**src/rtl/shift_sequencer_pkg.sv**
```systemverilog
// Shared definitions for the shift-register sequencer: state encoding and
// default geometry of the controlled register.
package shift_sequencer_pkg;

    localparam int DEFAULT_WIDTH = 6;
    localparam int DEFAULT_CNT_W = 3;

    typedef enum logic [1:0] {
        IDLE  = 2'd0,
        LOAD  = 2'd1,
        SHIFT = 2'd2,
        DONE  = 2'd3
    } state_t;

endpackage

```
**src/rtl/shift_bit_counter.sv**
```systemverilog
// Shift-cycle counter: cleared when a transfer is loaded, counts qualified
// shift cycles and flags the last one. It wraps back to zero on the
// terminal cycle so it never holds a value above WIDTH-1.
module shift_bit_counter #(
    parameter int WIDTH = 6,
    parameter int CNT_W = 3
) (
    input  logic clk,
    input  logic rst_n,
    input  logic load,
    input  logic enable,
    output logic terminal
);

    logic [CNT_W-1:0] count_reg;

    // Count register: synchronous clear on load, increment (with wrap) on enable.
    always_ff @(posedge clk or negedge rst_n) begin
        if (!rst_n) begin
            count_reg <= '0;
        end else if (load) begin
            count_reg <= '0;
        end else if (enable) begin
            if (terminal) begin
                count_reg <= '0;
            end else begin
                count_reg <= count_reg + 1'b1;
            end
        end
    end

    // Terminal count marks the final shift cycle of a word.
    always_comb begin
        terminal = (count_reg == CNT_W'(WIDTH - 1));
    end

endmodule

```
**src/rtl/shift_sequencer.sv**
```systemverilog
// Sequencer for a right shift register used as a parallel-to-serial
// transmitter. A word accepted in IDLE is preset into the register, then
// exactly WIDTH right shifts are qualified while the register's LSB is
// presented as an LSB-first serial stream. All control outputs are decoded
// from registered state; only the fill bit and serial bit pass through
// combinationally from rotate/fillBit/regOut while shifting.
module shift_sequencer
    import shift_sequencer_pkg::*;
#(
    parameter int WIDTH = DEFAULT_WIDTH,
    parameter int CNT_W = DEFAULT_CNT_W
) (
    input  logic             clockpulse,
    input  logic             clear,
    input  logic             start,
    input  logic [WIDTH-1:0] word,
    input  logic             rotate,
    input  logic             fillBit,
    input  logic [WIDTH-1:0] regOut,
    output logic             enablePreset,
    output logic [WIDTH-1:0] preset,
    output logic             shiftEnable,
    output logic             serialInput,
    output logic             serialOut,
    output logic             serialValid,
    output logic             busy,
    output logic             done
);

    state_t           state_reg;
    state_t           state_next;
    logic [WIDTH-1:0] word_reg;
    logic             last_bit;

    shift_bit_counter #(
        .WIDTH (WIDTH),
        .CNT_W (CNT_W)
    ) u_bit_counter (
        .clk      (clockpulse),
        .rst_n    (clear),
        .load     (state_reg == LOAD),
        .enable   (state_reg == SHIFT),
        .terminal (last_bit)
    );

    // State and captured word; the word only changes when a start is accepted.
    always_ff @(posedge clockpulse or negedge clear) begin
        if (!clear) begin
            state_reg <= IDLE;
            word_reg  <= '0;
        end else begin
            state_reg <= state_next;
            if (state_reg == IDLE && start) begin
                word_reg <= word;
            end
        end
    end

    // Next-state decode; start is only looked at while idle.
    always_comb begin
        state_next = state_reg;
        case (state_reg)
            IDLE:    if (start) state_next = LOAD;
            LOAD:    state_next = SHIFT;
            SHIFT:   if (last_bit) state_next = DONE;
            DONE:    state_next = IDLE;
            default: state_next = IDLE;
        endcase
    end

    // Output decode from registered state; serial bits are gated to SHIFT.
    always_comb begin
        enablePreset = 1'b0;
        shiftEnable  = 1'b0;
        serialValid  = 1'b0;
        serialOut    = 1'b0;
        serialInput  = 1'b0;
        busy         = 1'b0;
        done         = 1'b0;
        preset       = word_reg;
        case (state_reg)
            LOAD: begin
                enablePreset = 1'b1;
                busy         = 1'b1;
            end
            SHIFT: begin
                shiftEnable = 1'b1;
                serialValid = 1'b1;
                busy        = 1'b1;
                serialOut   = regOut[0];
                serialInput = rotate ? regOut[0] : fillBit;
            end
            DONE: begin
                done = 1'b1;
                busy = 1'b1;
            end
            default: ;
        endcase
    end

endmodule

```
**config.mk**
```make
export PLATFORM = asap7
export DESIGN_NAME = shift_sequencer
export DESIGN_NICKNAME = d
export VERILOG_FILES = /design/src/rtl/shift_sequencer_pkg.sv /design/src/rtl/shift_bit_counter.sv /design/src/rtl/shift_sequencer.sv
export SDC_FILE = /design/constraint.sdc
export NUM_CORES = 1
export LEC_CHECK = 0
export ABC_CLOCK_PERIOD_IN_PS = 200
export BUFFER_PORTS_ARGS = -buffer_cell BUFx2_ASAP7_75t_R
export CORE_ASPECT_RATIO = 1.4
export CORE_UTILIZATION = 35
export CORNER = BC
export CTS_CLUSTER_DIAMETER = 8
export CTS_CLUSTER_SIZE = 16
export DETAILED_ROUTE_END_ITERATION = 8
export SLEW_MARGIN = 5
export SYNTH_ARGS = -nofsm -noshare
export SYNTH_HDL_FRONTEND = slang
export SYNTH_HIERARCHICAL = 1
export SYNTH_MINIMUM_KEEP_SIZE = 0
export SYNTH_SLANG_ARGS = --single-unit
export TNS_END_PERCENT = 100
```
**constraint.sdc**
```tcl
# times in ps, capacitances in fF
create_clock -name clockpulse -period 200 [get_ports clockpulse]
set_clock_uncertainty 15 [all_clocks]
set_input_delay 40 -clock clockpulse [delete_from_list [all_inputs] [get_ports clockpulse]]
set_output_delay 40 -clock clockpulse [all_outputs]
set_load 2 [all_outputs]
```
## Word-level counts from Yosys, hierarchy flattened

Cells that the tools add are included.

- Logic and storage cells: 28
- Bits of input ports: 17
- Output and inout port bits: 13
- Bits in registers: 11

- Eq/ne operators: 6
- Mux-type cells: 13
- Add/subtract/negate cells: 1
- Reductions and logical operators: 5

Operators with widths:

| operator | number |
|---|---|
| 3-bit 2-to-1 mux | 3 |
| 2-bit one-hot mux with 4 select lines | 1 |
| 1-bit 2-to-1 mux | 7 |
| 2-bit == test, second input constant | 2 |
| 2-bit 2-to-1 mux | 2 |
| 2-bit != test, second input constant | 2 |
| 3-bit by 1-bit adder with 3-bit output, second input constant | 1 |
| 3-bit == test, second input constant | 1 |
| 3-bit OR reduction | 1 |
| 2-bit by 1-bit == test with 1-bit output, second input constant | 1 |
| 2-bit zero test | 1 |
| 2-bit AND reduction | 1 |
| 2-bit nonzero test | 1 |
| 1-bit logical AND | 1 |

## Depth between registers and ports, before layout

Gate-level depths: netlist of the first run.

- Word-level depth: 4
- Depth in mapped cells: 5
- Gate-level depth less buffers: 5

## Cells and area by module

The synthesis of the first run kept the hierarchy.

Modules (own cells, without submodules):

| module | sequential area each (µm²) | area an instance (µm²) | cells each | times used |
|---|---|---|---|---|
| shift_sequencer | 3.033 | 6.269 | 45 | 1 |
| shift_bit_counter | 1.137 | 2.347 | 17 | 1 |

## Worst setup path after synthesis of the first run

Ideal clock, no wire load.

- Kind: flip-flop to output port
- From: reg state_reg[1]
- To: out serialInput
- Data required time: 145.0 ps
- Data arrival time: 119.4 ps
- Setup slack: 25.6 ps
- Buffers on the path: 0
- Cell stages (with the launch flop): 4
- Cells stage by stage: DFFASRHQNx1 -> INVx1 -> AND2x2 -> AND2x2

- Word-level cells in the longest chain between the ends: 2

Ends and longest elaborated chain:

| item | line | RTL |
|---|---|---|
| from (decl) | shift_sequencer.sv:30 | `state_t state_reg;` |
| from (signal assigned) | shift_sequencer.sv:52 | `state_reg <= state_next;` |
| 2-bit == test | shift_sequencer.sv:81 | `case (state_reg)` |
| 1-bit 2-to-1 mux | shift_sequencer.sv:81 |  |
| to (decl) | shift_sequencer.sv:23 | `output logic serialInput,` |

No other way between the ends.

## Worst setup path in the final report of the first run

Ends and elaborated chain as after synthesis.

==> results.py, run 1 <==
metrics = {
    "cts": {
        "cts_sinks": 11,
        "cts.clk_slew.worst_paths_ps": 14,
        "cts_tree": "done",
        "clk_latency_ps": 29,
        "cts_buffer_depth": 2,
        "h-tree-depth": 1,
        "cts-root-buf": "BUFx2",
        "cts_inserted_buffers": 3,
        "postCtsSetupBuffers": 0,
    },
    "floorplanning": {
        "dieArea_um2": 48.7,
        "start_util_pct": 36.5,
        "core_area_um2": 23.6,
        "ioPinCount": 30,
        "row_count": 21,
        "die_w_um": 6.19,
        "chipHeight_um": 7.87,
    },
    "cells_and_area": {
        "instances_no_fill": 141,
        "fill_cells": 152,
        "seq_area_um2": 4.17,
        "fin_util_pct": 51.4,
        "largest_reg_flops": 6,
        "fin_nets": 117,
        "multi_input_area_um2": 3.38,
        "drive_above_1_share_pct": 48.5,
        "syn_to_final_growth_pct": 40.6,
        "antenna_cells": 0,
    },
    "routing": {
        "drc": 0,
        "detail-route-antenna-nets": 0,
        "drtIter0Drc": 1,
        "routed-wl-m3_um": 60,
        "m4WireLength_um": 23,
        "wl_per_cell_um": 0.950,
        "num_vias": 585,
        "wirelength_um": 134,
        "drt-m2-wl_um": 44,
        "drt_pre_antenna_iters": 2,
        "post_drt_via_cell_ratio": 4.15,
    },
    "synth": {
        "yosys.area.top_type": "DFFASRHQNx1",
        "syn_area_per_cell_um2": 0.139,
        "synth.top_cell.area_share_pct": 48.4,
        "synth_seq_cells": 11,
        "yosysSeqAreaShare_pct": 48.4,
        "synthTopCellsByArea": "DFFASRHQNx1 (48%), NOR2x1 (8.1%), AND2x2 (6.1%)",
        "syn_area_um2": 8.62,
        "ys_types": 20,
        "synthCells": 62,
        "yosysWarnings": 33,
    },
    "setup_path": {
        "cp_max_fo": 9,
        "endpoint_kind": "primary output",
        "crit_type": "flip-flop to primary output",
        "slowest_delay_ps": 46,
        "crit_family": "flip-flops",
        "required_ps": 145,
        "critPathBufInv": 2,
        "worst_ep_arrival_time_ps": 139,
        "slowest_stage": "DFFASRHQNx1",
        "start_kind": "flip-flop",
        "crit_chain": "INVx2 -> AND2x4 -> AND2x2 -> BUFx2",
    },
    "timing": {
        "worst_slew_pin_slew_ps": 34.5,
        "slew_viol_final": 0,
        "finalSetupViolCount": 0,
        "layout_min_cycle_time_ps": 194,
        "setup_tns_ps": 0,
        "timing.slew.headroom_pct": 89.2,
        "max_freq_mhz": 5150,
        "min_period_over_period_pct": 97.0,
        "rsz0062_at_grt": "false",
        "hold_viol": 0,
    },
    "flow_run": {
        "drv_cap": 0,
    },
    "place": {
        "portBuffers": 24,
        "hpwl_um": 114,
        "place_inst": 136,
        "gp_congestion": 0.485,
    },
    "power": {
        "power_leakage_nw": 5.45,
        "peakVddDrop_mv": 10.6,
        "p_per_area_nw_per_um2": 40000,
    },
    "grt": {
        "grt_pass1_vias": 581,
        "grt_usage_pct": 3.74,
        "grt_pass1_wl_um": 225,
        "grt_max_degree": 13,
        "grt_overflow_total": 0,
    },
    "hold_path": {
        "hold_path.class": "primary input to asynchronous set/reset pin",
    },
    "outcome": {
        "status": "finished, final reports clean",
    },
}
==> worst paths after layout <==
path	start	endpoint	slack, ps	cells after the start
setup / recovery	state_reg[1]$_DFFE_PN0P_	serialInput	6	4
hold / removal	clear	preset[4]$_DFFE_PN0P_	6	2
setup reg to reg	state_reg[1]$_DFFE_PN0P_	u_bit_counter/count_reg[2]$_DFFE_PN0P_	48	5
hold reg to reg	u_bit_counter/count_reg[2]$_DFFE_PN0P_	u_bit_counter/count_reg[2]$_DFFE_PN0P_	37	2
max in group asynchronous	clear	preset[3]$_DFFE_PN0P_	153	2
min in group clockpulse	word[2]	preset[2]$_DFFE_PN0P_	7	2
==> cell type report <==
type | instances | area share (%)
multi-input cells | 34 | 27.9
repair buffers | 27 | 16.5
well taps | 42 | 10.1
tie cells | 11 | 3.97
clock buffers | 4 | 2.41
flip-flops and latches | 11 | 34.4
inverters | 12 | 4.69
==> cells in the mapped netlist <==
cell and n:
AND2x2 6, AND3x1 2, AND3x4 1, AND4x1 1, AO21x1 5, AO21x2 4, AOI21x1 2, BUFx12f 1
BUFx2 1, BUFx6f 1, DFFASRHQNx1 11, INVx1 10, INVx2 2, NAND2x1 1, NOR2x1 8, OA21x2 1
OR2x2 1, OR4x1 1, TIEHIx1 2, XNOR2x2 1
==> through the flow <==
step | cell area, um2 | hold slack, ps | power [mW] | worst slack, ps
after floorplan | 9.01 | 8.10 | 0.377 | 25.6
after global placement | 11.7 | 29.8 | 0.429 | 29.0
after detailed placement | 11.7 | 29.7 | 0.430 | 28.1
after CTS | 12.1 | 6.51 | 0.488 | 1.07
after global routing | 12.1 | 6.26 | 0.503 | 1.18
final | 12.1 | 5.62 | 0.485 | 5.91
==> cells in the final DEF (no fill, tap or decap), drive strengths merged <==
cell / instances
NAND2: 1
AND2: 6
OR2: 1
DFFASRHQN: 11
OR4: 1
AO21: 9
AND4: 1
AOI21: 2
XNOR2: 1
AND3: 3
BUF: 31
NOR2: 8
OA21: 1
TIEHI: 11
INV: 12
==> report_power, final <==
part | switching [mW] | total (mW) | internal [mW] | leakage [nW]
logic | 0.126 | 0.268 | 0.142 | 4.03
clock network | 0.0262 | 0.0527 | 0.0265 | 0.174
registers | 0.0312 | 0.164 | 0.133 | 1.24
==> routing by layer <==
layer | track usage, % | up-vias | part of all wire (%)
M3 | 6.83 | 28 | 45
M4 | 3.04 | 10 | 17
M5 | 2.52 | 0 | 4.5
M1 | - | 250 | -
M6 | 0 | 0 | 0
M2 | 6.33 | 297 | 33
M7 | 0 | - | 0
==> cell families after synthesis <==
family	after synthesis	synth area share [%]
flops	11	48.4
buf+inv	15	12.0
xor+xnor	1	1.86
compound gates	12	13.7
other cells	2	1.02
simple gates	21	23.0
==> repair_timing <==
| action | 4_1_cts | 5_1_grt |
|---|---|---|
| endpoints found under the setup margin | 1 | 1 |
| hold buffers | 1 | 0 |
| hold endpoints to repair | 11 | 0 |
| gates resized for setup | 1 | 1 |
| gates cloned | 0 | 0 |
No activity file was read; power rests on OpenSTA's default activity.
==> run 2: changes to the inputs <==
--- a/config.mk
+++ b/config.mk
@@ -7,12 +7,13 @@
 export LEC_CHECK = 0
 export ABC_CLOCK_PERIOD_IN_PS = 200
 export BUFFER_PORTS_ARGS = -buffer_cell BUFx2_ASAP7_75t_R
-export CORE_ASPECT_RATIO = 1.4
-export CORE_UTILIZATION = 35
+export CORE_UTILIZATION = 46
 export CORNER = BC
 export CTS_CLUSTER_DIAMETER = 8
 export CTS_CLUSTER_SIZE = 16
 export DETAILED_ROUTE_END_ITERATION = 8
+export MAX_ROUTING_LAYER = M5
+export PLACE_DENSITY = 0.78
 export SLEW_MARGIN = 5
 export SYNTH_ARGS = -nofsm -noshare
 export SYNTH_HDL_FRONTEND = slang
==> run 2 against run 1 <==
Flip-flop and latch count is the same. Sequential share of layout area up 0.29 points. Routed wire length increased by 19%. Count of clock-buffer cells in the layout is the same. Maximum frequency grew 1.3%. Register-to-register slack got worse by 13 ps. Global-route usage grew 3.2 points. Via count increased by 10%.
==> results.py, run 2 (synthesis results as in run 1) <==
metrics = {
    "outcome": {
        "status": "finished, final reports clean",
    },
    "cells_and_area": {
        "drive_above_1_share_pct": 49.0,
        "fin_nets": 118,
        "final_common_cell": "BUFx2",
        "fill_cells": 113,
        "antenna_cells": 0,
        "largest_reg_flops": 6,
        "final_cell_mix": "BUFx2 (28), DFFASRHQNx1 (11), TIEHIx1 (11)",
        "seq_area_um2": 4.17,
        "multi_input_area_um2": 3.38,
        "syn_to_final_growth_pct": 39.4,
    },
    "cts": {
        "cts_sinks": 11,
        "cts_inserted_buffers": 3,
        "cts.clk_slew.worst_paths_ps": 17,
        "h-tree-depth": 1,
        "cts_tree": "done",
        "clk_latency_ps": 30,
        "cts-root-buf": "BUFx2",
        "cts_buffer_depth": 2,
    },
    "timing": {
        "timing.slew.headroom_pct": 88.8,
        "finalSetupViolCount": 0,
        "hold_viol": 0,
        "slew_viol_final": 0,
        "fin_ws_ps": 8.38,
        "setup_tns_ps": 0,
        "max_freq_mhz": 5220,
        "min_period_over_period_pct": 95.8,
        "rsz0062_at_grt": "false",
        "layout_min_cycle_time_ps": 192,
        "worst_slew_pin_slew_ps": 35.9,
    },
    "setup_path": {
        "reg2regPathDepth": 6,
        "reg2reg_to": "u_bit_counter/count_reg[2]$_DFFE_PN0P_",
        "rrSetupSlack_ps": 35,
        "worst_ep_arrival_time_ps": 137,
        "required_ps": 145,
        "r2r-start": "state_reg[1]$_DFFE_PN0P_",
        "critPathBufInv": 2,
        "crit_path_start": "state_reg[1]$_DFFE_PN0P_",
        "slowest_stage": "DFFASRHQNx1",
        "slowest_delay_ps": 47,
        "crit_family": "flip-flops",
        "crit_type": "flip-flop to primary output",
        "start_kind": "flip-flop",
        "cp.depth": 4,
        "crit_chain": "INVx2 -> AND2x4 -> AND2x2 -> BUFx2",
        "cp_max_fo": 4,
        "endpoint_kind": "primary output",
        "endpoint": "serialInput",
    },
    "routing": {
        "post_drt_via_cell_ratio": 4.97,
        "detail-route-antenna-nets": 0,
        "drtIter0Drc": 4,
        "drt_pre_antenna_iters": 2,
        "wl_per_cell_um": 1.23,
        "num_vias": 646,
        "routed-wl-m3_um": 81,
        "m4WireLength_um": 8,
        "drt-m2-wl_um": 55,
        "wirelength_um": 160,
        "drc": 0,
    },
    "floorplanning": {
        "dieArea_um2": 40.0,
        "start_util_pct": 49.9,
        "chipHeight_um": 6.33,
        "die_w_um": 6.33,
        "row_count": 15,
        "ioPinCount": 30,
        "core_area_um2": 17.3,
    },
    "place": {
        "post-place-ws_ps": 27.1,
        "portBuffers": 24,
        "gp_congestion": 0.524,
        "hpwl_um": 127,
    },
    "power": {
        "p_sw_share_pct": 36.6,
        "p_per_area_nw_per_um2": 43800,
        "seqPwrFrac_pct": 31.3,
        "internal-power_mw": 0.334,
        "power_leakage_nw": 5.70,
        "clkPwrFrac_pct": 16.1,
        "finalPower_mw": 0.526,
        "switchingPower_mw": 0.193,
        "peakVddDrop_mv": 9.91,
        "combinationalPowerShare_pct": 52.6,
    },
    "flow_run": {
        "drv_cap": 0,
    },
    "grt": {
        "grt_pass1_vias": 623,
        "grt_pass1_wl_um": 270,
        "grt_max_degree": 13,
        "grt_usage_pct": 6.94,
        "grt_overflow_total": 0,
    },
    "hold_path": {
        "hold_path.class": "primary input to asynchronous set/reset pin",
    },
}
-- run 2: cell count changes in the layout (fill, tap and decap cells not counted) --
cell    change
BUFx12      +1
BUFx2       -1
BUFx3       +1
-- run 2: worst min-delay path by stage --
stage,slack (ps),cells past startpoint,endpoint
CTS,5,2,preset[4]$_DFFE_PN0P_
global placement,30,1,preset[4]$_DFFE_PN0P_
detailed placement,30,1,preset[0]$_DFFE_PN0P_
floorplan,8,0,preset[0]$_DFFE_PN0P_
global route,5,2,preset[2]$_DFFE_PN0P_
finish,5,2,preset[4]$_DFFE_PN0P_
-- run 2: per-layer routing --
| layer | up-vias | global-route usage (%) | share of wire, % |
|---|---|---|---|
| M3 | 43 | 10.2 | 51 |
| M4 | 22 | 1.65 | 5.0 |
| M1 | 252 | - | - |
| M2 | 329 | 10.0 | 34 |
| M7 | - | - | 0 |
| M6 | 0 | - | 0 |
| M5 | 0 | 4.43 | 9.4 |
-- run 2: per-stage QoR --
step           area, um2  utilization (%)  std cells  hold WS, ps
3_5_place_dp        11.3             65.6        124         29.8
2_1_floorplan       9.01                -         71         8.10
4_1_cts             11.9             69.0        129         5.43
3_3_place_gp        11.3             65.6        124         29.8
5_1_grt             12.0             69.5        130         4.51
6_report            12.0             69.5        130         5.04
-- run 2: power by group through the flow --
| stage | Clock [mW] | Sequential [mW] | Combinational (mW) |
|---|---|---|---|
| 2_1_floorplan | 0 | 0.166 | 0.210 |
| 3_3_place_gp | 0 | 0.164 | 0.264 |
| 3_5_place_dp | 0 | 0.165 | 0.267 |
| 4_1_cts | 0.0847 | 0.165 | 0.273 |
| 5_1_grt | 0.0879 | 0.167 | 0.288 |
| 6_report | 0.0845 | 0.165 | 0.277 |
-- run 2: repair_timing --
item | CTS | global route
gates resized for setup | 2 | 0
setup buffers | 0 | 1
setup endpoints to repair | 1 | 1
endpoints found under the hold margin | 11 | 0
pin swaps | 0 | 0
hold buffers | 1 | 0
cloned | 0 | 0
-- run 2: cell type report --
type | count | area share (%)
tie | 11 | 4.00
multi-input combinational | 34 | 28.2
timing repair buffer | 28 | 17.4
sequential | 11 | 34.7
inverter | 12 | 4.73
tap | 30 | 7.28
clock buffer | 4 | 3.76
